`src/rtl/eif_mon_pkg.sv`:
```
// Shared widths, rate FSM states and helpers for the EIF spike monitor.
package eif_mon_pkg;

    localparam int ISI_W      = 16;
    localparam int RATE_W     = 8;
    localparam int WIN_W      = 16;
    localparam int FIFO_DEPTH = 4;

    typedef enum logic [0:0] {
        ST_IDLE,
        ST_COUNT
    } rate_st_e;

    function automatic logic [31:0] sat_inc(
        input logic [31:0] v,
        input logic [31:0] maxv
    );
        return (v >= maxv) ? maxv : v + 32'd1;
    endfunction

endpackage

```
`src/rtl/eif_isi_if.sv`:
```
// ISI stream handshake: head value, non-empty flag and consumer accept.
interface eif_isi_if
    import eif_mon_pkg::*;
#(
    parameter int W = ISI_W
);

    logic [W-1:0] isi_data;
    logic         isi_valid;
    logic         isi_ready;

    modport master (
        output isi_data,
        output isi_valid,
        input  isi_ready
    );

    modport slave (
        input  isi_data,
        input  isi_valid,
        output isi_ready
    );

endinterface

```
`src/rtl/eif_isi_fifo.sv`:
```
// First-word-fall-through FIFO for ISI values; reports pushes lost to a full queue.
module eif_isi_fifo #(
    parameter int W     = 16,
    parameter int DEPTH = 4
) (
    input  logic         clk,
    input  logic         rst,
    input  logic         push_i,
    input  logic [W-1:0] data_i,
    input  logic         pop_i,
    output logic [W-1:0] data_o,
    output logic         empty_o,
    output logic         drop_o
);

    localparam int AW = $clog2(DEPTH);

    logic [W-1:0] mem_q [DEPTH];
    logic [AW:0]  wptr_q;
    logic [AW:0]  rptr_q;
    logic         full;
    logic         empty;
    logic         pop_ok;
    logic         push_ok;

    // Extra pointer bit separates full from empty when the indices match.
    assign full    = (wptr_q[AW] != rptr_q[AW]) &&
                     (wptr_q[AW-1:0] == rptr_q[AW-1:0]);
    assign empty   = (wptr_q == rptr_q);
    assign pop_ok  = pop_i & ~empty;
    assign push_ok = push_i & (~full | pop_ok);

    assign data_o  = mem_q[rptr_q[AW-1:0]];
    assign empty_o = empty;
    assign drop_o  = push_i & full & ~pop_ok;

    always_ff @(posedge clk) begin
        if (rst) begin
            wptr_q <= '0;
            rptr_q <= '0;
            for (int i = 0; i < DEPTH; i++) begin
                mem_q[i] <= '0;
            end
        end else begin
            if (push_ok) begin
                mem_q[wptr_q[AW-1:0]] <= data_i;
                wptr_q <= wptr_q + 1'b1;
            end
            if (pop_ok) begin
                rptr_q <= rptr_q + 1'b1;
            end
        end
    end

endmodule

```
`src/rtl/eif_spike_monitor.sv`:
```
// Spike edge detector, inter-spike-interval queue and windowed firing-rate counter.
module eif_spike_monitor
    import eif_mon_pkg::*;
#(
    parameter int ISI_W      = eif_mon_pkg::ISI_W,
    parameter int RATE_W     = eif_mon_pkg::RATE_W,
    parameter int WIN_W      = eif_mon_pkg::WIN_W,
    parameter int FIFO_DEPTH = eif_mon_pkg::FIFO_DEPTH
) (
    input  logic              clk,
    input  logic              rst,
    input  logic              spike_in,
    input  logic [WIN_W-1:0]  win_len,
    input  logic              clear_ovf,
    eif_isi_if.master         isi,
    output logic [RATE_W-1:0] rate,
    output logic              rate_valid,
    output logic              overflow
);

    localparam logic [ISI_W-1:0]  ISI_MAX  = '1;
    localparam logic [RATE_W-1:0] RATE_MAX = '1;

    logic              spike_d_q;
    logic              primed_q;
    logic [ISI_W-1:0]  isi_cnt_q;
    logic [ISI_W-1:0]  isi_cnt_d;
    logic              overflow_q;
    logic              overflow_d;
    rate_st_e          st_q;
    rate_st_e          st_d;
    logic [WIN_W-1:0]  win_lat_q;
    logic [WIN_W-1:0]  win_lat_d;
    logic [WIN_W-1:0]  win_cnt_q;
    logic [WIN_W-1:0]  win_cnt_d;
    logic [RATE_W-1:0] spk_cnt_q;
    logic [RATE_W-1:0] spk_cnt_d;
    logic [RATE_W-1:0] spk_inc;
    logic [RATE_W-1:0] rate_q;
    logic [RATE_W-1:0] rate_d;
    logic              rate_valid_q;
    logic              rate_valid_d;
    logic              spk_edge;
    logic              isi_push;
    logic              isi_pop;
    logic              fifo_empty;
    logic              fifo_drop;
    logic [ISI_W-1:0]  fifo_data;

    assign spk_edge  = spike_in & ~spike_d_q;
    assign isi_push  = spk_edge & primed_q;
    assign isi_pop   = isi.isi_ready & ~fifo_empty;
    assign isi_cnt_d = spk_edge ? ISI_W'(1) :
                       ISI_W'(sat_inc(32'(isi_cnt_q), 32'(ISI_MAX)));

    // A drop in the same cycle as a clear leaves the flag set.
    assign overflow_d = fifo_drop ? 1'b1 :
                        (clear_ovf ? 1'b0 : overflow_q);

    eif_isi_fifo #(
        .W     (ISI_W),
        .DEPTH (FIFO_DEPTH)
    ) u_fifo (
        .clk     (clk),
        .rst     (rst),
        .push_i  (isi_push),
        .data_i  (isi_cnt_q),
        .pop_i   (isi_pop),
        .data_o  (fifo_data),
        .empty_o (fifo_empty),
        .drop_o  (fifo_drop)
    );

    assign isi.isi_data  = fifo_data;
    assign isi.isi_valid = ~fifo_empty;

    assign spk_inc = spk_edge ?
                     RATE_W'(sat_inc(32'(spk_cnt_q), 32'(RATE_MAX))) :
                     spk_cnt_q;

    always_comb begin
        st_d         = st_q;
        win_lat_d    = win_lat_q;
        win_cnt_d    = win_cnt_q;
        spk_cnt_d    = spk_cnt_q;
        rate_d       = rate_q;
        rate_valid_d = 1'b0;
        unique case (st_q)
            ST_IDLE: begin
                win_cnt_d = '0;
                spk_cnt_d = '0;
                if (win_len != '0) begin
                    st_d      = ST_COUNT;
                    win_lat_d = win_len;
                end
            end
            ST_COUNT: begin
                // New window length is only sampled at a window boundary.
                if (win_cnt_q == win_lat_q - WIN_W'(1)) begin
                    rate_d       = spk_inc;
                    rate_valid_d = 1'b1;
                    win_cnt_d    = '0;
                    spk_cnt_d    = '0;
                    win_lat_d    = win_len;
                    if (win_len == '0) begin
                        st_d = ST_IDLE;
                    end
                end else begin
                    win_cnt_d = win_cnt_q + WIN_W'(1);
                    spk_cnt_d = spk_inc;
                end
            end
            default: st_d = ST_IDLE;
        endcase
    end

    always_ff @(posedge clk) begin
        if (rst) begin
            spike_d_q    <= 1'b0;
            primed_q     <= 1'b0;
            isi_cnt_q    <= '0;
            overflow_q   <= 1'b0;
            st_q         <= ST_IDLE;
            win_lat_q    <= '0;
            win_cnt_q    <= '0;
            spk_cnt_q    <= '0;
            rate_q       <= '0;
            rate_valid_q <= 1'b0;
        end else begin
            spike_d_q    <= spike_in;
            primed_q     <= primed_q | spk_edge;
            isi_cnt_q    <= isi_cnt_d;
            overflow_q   <= overflow_d;
            st_q         <= st_d;
            win_lat_q    <= win_lat_d;
            win_cnt_q    <= win_cnt_d;
            spk_cnt_q    <= spk_cnt_d;
            rate_q       <= rate_d;
            rate_valid_q <= rate_valid_d;
        end
    end

    assign rate       = rate_q;
    assign rate_valid = rate_valid_q;
    assign overflow   = overflow_q;

endmodule

```
`src/flat_wrapper.sv`:
```
// flat-port wrapper written by rule: the top's interface ports become plain ports
module eif_spike_monitor_flat import eif_mon_pkg::*;
#(
    parameter int ISI_W      = eif_mon_pkg::ISI_W,
    parameter int RATE_W     = eif_mon_pkg::RATE_W,
    parameter int WIN_W      = eif_mon_pkg::WIN_W,
    parameter int FIFO_DEPTH = eif_mon_pkg::FIFO_DEPTH
)
  (clk, rst, spike_in, win_len, clear_ovf, rate, rate_valid, overflow, isi_isi_data, isi_isi_valid, isi_isi_ready);
  eif_isi_if #(.W(ISI_W)) isi_i ();
  input  logic clk;
  input  logic rst;
  input  logic spike_in;
  input  logic [WIN_W-1:0] win_len;
  input  logic clear_ovf;
  output logic [RATE_W-1:0] rate;
  output logic rate_valid;
  output logic overflow;
  output wire logic [$bits(isi_i.isi_data)-1:0] isi_isi_data;
  output wire logic [$bits(isi_i.isi_valid)-1:0] isi_isi_valid;
  input wire logic [$bits(isi_i.isi_ready)-1:0] isi_isi_ready;
  assign isi_isi_data = isi_i.isi_data;
  assign isi_isi_valid = isi_i.isi_valid;
  assign isi_i.isi_ready = isi_isi_ready;
  eif_spike_monitor #(.ISI_W(ISI_W), .RATE_W(RATE_W), .WIN_W(WIN_W), .FIFO_DEPTH(FIFO_DEPTH)) u_core (.clk(clk), .rst(rst), .spike_in(spike_in), .win_len(win_len), .clear_ovf(clear_ovf), .isi(isi_i), .rate(rate), .rate_valid(rate_valid), .overflow(overflow));
endmodule
```
`config.mk`:
```
export PLATFORM = asap7
export DESIGN_NAME = eif_spike_monitor_flat
export DESIGN_NICKNAME = d
export VERILOG_FILES = /design/src/rtl/eif_mon_pkg.sv /design/src/rtl/eif_isi_if.sv /design/src/rtl/eif_isi_fifo.sv /design/src/rtl/eif_spike_monitor.sv /design/src/flat_wrapper.sv
export SDC_FILE = /design/constraint.sdc
export NUM_CORES = 1
export LEC_CHECK = 0
export BUFFER_PORTS_ARGS = -buffer_cell BUFx2_ASAP7_75t_R
export CORE_ASPECT_RATIO = 1.25
export CORE_UTILIZATION = 60
export CORNER = TC
export DETAILED_ROUTE_END_ITERATION = 10
export GPL_ROUTABILITY_DRIVEN = 1
export PLACE_DENSITY = 0.81
export SYNTH_ARGS = -nofsm -noshare
export SYNTH_HDL_FRONTEND = slang
export SYNTH_SLANG_ARGS = --single-unit
```
`constraint.sdc`:
```
# times in ps, capacitances in fF
create_clock -name clk -period 480 [get_ports clk]
set_input_delay 0 -clock clk [delete_from_list [all_inputs] [get_ports clk]]
set_output_delay 0 -clock clk [all_outputs]
set_load 5 [all_outputs]
```
; ---- After elaboration in Yosys (flattened, before gate mapping)
; Memory sizes are Yosys's and may differ from the RTL's. A register that Yosys moved wholly into a read port is not among the register bits.
; Index checks and enable logic that the tools add are counted.
[op_classes]
addsub = 6
muxes = 28
n_reduce_logical = 9
bitwise_logic = 14
n_eq_ne = 6
order_cmp = 2
[ops]
columns = operator, count
row1 = 16-bit two-way mux, 5
row2 = 16-bit one-hot mux with 2 select lines, 2
row3 = 16-bit by 1-bit adder with 16-bit output (second input constant), 2
row4 = 8-bit two-way mux, 3
row5 = 16-bit == test, 1
row6 = 16-bit >= comparator (second input constant), 1
row7 = 16-bit logical NOT, 1
row8 = 8-bit one-hot mux with 2 select lines, 1
row9 = 16-bit nonzero test, 1
row10 = 16-bit OR reduction, 1
row11 = 16-bit by 1-bit subtractor with 16-bit output (second input constant), 1
row12 = 1-bit two-way mux, 13
row13 = 8-bit by 1-bit adder with 8-bit output (second input constant), 1
row14 = 8-bit >= comparator (second input constant), 1
row15 = 1-bit bitwise AND, 7
row16 = 3-bit by 1-bit adder with 3-bit output (second input constant), 2
row17 = 2-bit two-way mux, 3
row18 = 1-bit NOT, 5
row19 = 2-bit AND reduction, 2
row20 = 2-bit OR reduction, 2
row21 = 3-bit == test, 1
row22 = 2-bit == test, 1
row23 = 2-bit by 1-bit inequality test with 1-bit output (second input constant), 1
row24 = 2-bit inequality test (second input constant), 1
row25 = other kinds (5), 6
[word_totals]
word_cells = 79
reg_bits = 75
n_memories = 1
ramBits = 64
out_inout_bits = 27
in_bits = 21
[mem_list]
columns = memory, depth, width, read_ports, rd_ports_with_merged_regs, wr, line
row1 = u_core.u_fifo.mem_q, 4, 16, 1, 1, 4, eif_isi_fifo.sv:18  ; logic [W-1:0] mem_q [DEPTH];

; ---- Depth between registers and ports, before layout
[depth]
word_depth = 11
ltp_mapped = 10
mapped_depth_nobuf = 7

; ---- Modules after synthesis
; From an unflattened synthesis, not the netlist that was laid out.
[unflattened]
hier_cells = 833
area_unflattened_um2 = 107.484
[by_module_without_submodules]
columns = mod, instances, area_each_um2, cells_each
row1 = eif_spike_monitor, 1, 54.485, 412
row2 = eif_isi_fifo, 1, 52.998, 421

; ---- Worst setup path after synthesis
; OpenSTA, ideal clock, no wires.
[synth_timing]
path_type = flip-flop to flip-flop
start = reg u_core.isi_cnt_q[0]
end = reg u_core.isi_cnt_q[14]
t_required_ps = 473.2
path_stages_with_launch = 10
setup_time_ps = 6.8
t_arrival_ps = 372.7
path_buffers = 2
setup_slack_ps = 100.5
path_cell_list = DFFHQNx1 BUFx6f OR5x1 OR3x1 OR2x2 OR3x1 OR3x1 BUFx3 OR5x1 OA211x2
[synth_via]
elab_chain_len = 2
elab_cells_between_ends = 3
classes_between = add/sub: 1 / order compare: 1 / mux: 1
[synth_lines]
columns = item, line
row1 = from (decl), eif_spike_monitor.sv:26  ; logic [ISI_W-1:0] isi_cnt_q;
row2 = from (signal assigned), eif_spike_monitor.sv:132  ; isi_cnt_q <= isi_cnt_d;
row3 = 16-bit by 1-bit adder with 16-bit output or 16-bit >= comparator (tied branches), eif_mon_pkg.sv:18  ; return (v >= maxv) ? maxv : v + 32'd1;
row4 = 16-bit two-way mux *, eif_mon_pkg.sv:18
; Mark *: on every way between the ends. The rest lies on a longest branch, timed or not.
; A chain may end at the register's enable or synchronous reset.

; ---- Final worst setup path
[layout_timing]
start = reg u_core.win_lat_q[3]
end = reg u_core.win_lat_q[11]
[layout_via]
elab_chain_len = 4
[layout_lines]
columns = item, line
row1 = from (decl), eif_spike_monitor.sv:32  ; logic [WIN_W-1:0] win_lat_q;
row2 = from (signal assigned), eif_spike_monitor.sv:135  ; win_lat_q <= win_lat_d;
row3 = 16-bit by 1-bit subtractor with 16-bit output, eif_spike_monitor.sv:99  ; if (win_cnt_q == win_lat_q - WIN_W'(1)) begin
row4 = 16-bit == test, eif_spike_monitor.sv:99
row5 = 2-bit inequality test (no source line), -
row6 = 2-bit AND reduction (no source line), -
; Every way passes these cells.

==> run metrics <==
clock tree sinks=141; XOR/XNOR share of the synthesized area=5.58%; hold path cells=6; Hold Vio Cnt, Final=0; CP max stage cell=AOI22x1; worst r2r src=u_core.win_lat_q[3]; Adder-Cell Fraction of Synth Area=0%; first-pass GRT wire length=3.19 mm; maximum VDD drop=2230 uV; syn_area_per_cell=0.133 sq um; power share of the sequential group=43.6%; H-tree levels=4; IO Count=48; vias post-DR=7170; Slew @ Worst Pin=178 ps; RSZ-0062 raised after global routing=false; sw frac=22.9%; PD cells=7140 nW/um^2; Ys Warns=1; Unique masters post-synth=31; total of max-cap violations=0; CP Cell Sequence=AND4x1 > AND2x2 > AND3x1 > OR5x1 > NOR3x1 > AOI22x1 > AOI221x1 > BUFx2; Reg-to-Reg End=u_core.win_lat_q[11]; Gate power share=10.0%; 1st-iter DRT viols=143; Core ar.=171 sq um; die area=229 sq um; die height=16.7 um; status=completed; Reg2Reg Depth=8; Slew HR=44.4%; Final HPWL DP=1.27 mm; vias in the first global route=6967; compound-cell area share of the yosys netlist=21.3%; Design Area, Final=118 sq um; f_max=2.15 GHz; path type of the worst min-delay path=in -> reg; Yosys top cell area share=39.7%; Post-Syn Area=104 sq um; CTS buffer count=17; I/O Buffers=47; final setup fails=0; clk buf depth=2; main combinational cell family by area after synthesis=simple AND/OR/NAND/NOR gates; Placed Area=106 sq um; predominant post-synthesis flop cell=DFFHQNx1; Die X=13.8 um; global placer's final weighted congestion=0.531; HP Start=isi_isi_ready; P_sw=193 uW; routed vias/inst=7.27; LEAKAGE=108 nW; area leader, netlist=DFFHQNx1; Syn-to-layout area delta=13.9%; number of routed nets with antenna violations=0; CP peak stage delay=98 ps; Hold Path Sink=u_core.u_fifo.rptr_q[0]; FP Rows=54; fin crit period=465 ps; largest net degree at the start of global routing=48; Worst Skew=5.21 ps; CP Buf/Inv Count=1; syn_nets=797; total wire length=1.95 mm; fin crit share=96.8%; Post CTS Setup Buffer Count=0; Resized Gates After CTS=0; drt pass-1 iters=4; CTS tree=built; drt drc=0; crit-path leading delay family=simple AND/OR/NAND/NOR gates; CP max FO=16; CP Capture Type=flip-flop; Req. time, crit path=559 ps; share of cells above drive strength 1=31.1%; root buf cell=BUFx4; Starting Density=60.6%; critical path type=reg -> reg; WP data arrival=544 ps; register clock-pin slew on the reported worst setup and hold paths=15 ps; Clk Latency, worst-skew pair=85 ps; leading post-synthesis cells by cell area=DFFHQNx1, OR3x1, OAI21x1; clock group share of total power=46.5%; r2r setup slk=15 ps; ys async rst share=0%; Post-Synthesis Cells=776; sequential element share of the synthesized area=39.7%; routed len/inst=1.98 um; Ant. Diodes=0; #FFs+latches synth=141; fin nets=886; Max Transition Viols Final=0; Critical Path Start Type=flip-flop; gr usage total=10.6%; TNS Setup=0 ps; P_int=650 uW; grt ovf=0; simple-gate area share of the yosys netlist=25.7%
sequential cells by signal, summed over array words and instances, names as in the netlist, named ones only:
signal	count
u_core.overflow	1
u_core.rate	8
u_core.spk_cnt_q	8
u_core.u_fifo.mem_q	64
u_core.u_fifo.wptr_q	3
u_core.primed_q	1
u_core.u_fifo.rptr_q	3
u_core.isi_cnt_q	16
u_core.spike_d_q	1
u_core.st_q	1
u_core.win_cnt_q	16
u_core.win_lat_q	16
u_core.rate_valid	1
through the flow:
step | instances | power [mW] | utilization (%) | hold slack (ps) | worst slack, ps
after CTS | 986 | 0.842 | 69.1 | 1.27 | 30.1
final | 986 | 0.843 | 69.1 | 3.82 | 15.2
after global routing | 986 | 0.857 | 69.1 | 1.27 | 4.24
after global placement | 877 | 0.447 | 62.2 | 29.8 | 71.5
after detailed placement | 877 | 0.449 | 62.2 | 30.0 | 57.6
after floorplan | 776 | 0.439 | - | 7.04 | 100
cell usage after synthesis (14+ instances only):
library cell    n
NAND2x1        51
XNOR2x2        22
AO21x1         48
BUFx2          57
OAI21x1        50
OA211x2        26
OR3x1          70
NOR2x1         50
AND2x2         15
INVx1          69
OA21x2         16
AND3x1         27
DFFHQNx1      141
AOI221x1       17
XOR2x2         14
cell type report:
cell class              count  area, sq um
multi-input cells         500         54.4
fillers                   776         52.9
flip-flops and latches    141         41.1
repair buffers            135         10.1
clock buffers              27         5.76
well taps                 108         3.15
inverters                  70         3.08
clock inverters             5        0.365
power by group through the flow:
| stage | Clock (mW) | Combinational (mW) | Sequential (mW) |
|---|---|---|---|
| 6_report | 0.391 | 0.0841 | 0.367 |
| 5_1_grt | 0.403 | 0.0872 | 0.367 |
| 4_1_cts | 0.392 | 0.0826 | 0.367 |
| 3_5_place_dp | 0 | 0.0709 | 0.378 |
| 3_3_place_gp | 0 | 0.0694 | 0.377 |
| 2_1_floorplan | 0 | 0.0653 | 0.373 |
kinds of logic (layout without fill, tap and decap cells):
| family | after synthesis | after routing |
|---|---|---|
| buf+inv | 135 | 237 |
| compound gates | 183 | 183 |
| flops | 141 | 141 |
| xor+xnor | 36 | 36 |
| simple gates | 281 | 281 |
worst register-to-register path, stage delays in order, from the launching register on:
cell and delay (ps):
DFFHQNx1 80, AND4x1 61, AND2x2 37, AND3x1 27, OR5x1 26, NOR3x1 51
AOI22x1 100, AOI221x1 47, BUFx2 31
how the worst max path moves through the flow:
stage	startpoint	end	slack (ps)	cells after the start
after floorplan	u_core.isi_cnt_q[0]	u_core.isi_cnt_q[14]	100	9
after global placement	u_core.win_lat_q[3]	u_core.win_cnt_q[5]	72	7
after detailed placement	u_core.win_lat_q[3]	u_core.win_cnt_q[4]	58	7
after CTS	u_core.win_lat_q[3]	u_core.win_lat_q[15]	30	8
after global routing	u_core.win_lat_q[3]	u_core.win_lat_q[11]	4	8
final	u_core.win_lat_q[3]	u_core.win_lat_q[11]	15	8
layer usage:
metal,wire length [um],global-route usage (%),vias to the layer above
M1,-,-,2864
M2,661,20.2,3917
M3,1100,24.9,331
M4,135,2.81,58
M5,53,2.98,0
M6,0,0,0
M7,0,0,-
layout by cell type (no fill, tap or decap), types with 15 or more instances in the layout:
cell,n
DFFHQNx1,140
BUFx2,126
OR3x1,70
INVx1,69
NAND2x1,51
NOR2x1,50
OAI21x1,50
AO21x1,48
AND3x1,27
OA211x2,26
XNOR2x2,22
BUFx10,20
AOI221x1,17
OA21x2,16
AND2x2,15
repair_timing:
item / CTS / global route
hold buffers: 77 / 0
endpoints found under the setup margin: 0 / 0
hold endpoints to repair: 28 / 0
No activity file was read; power rests on OpenSTA's default activity.
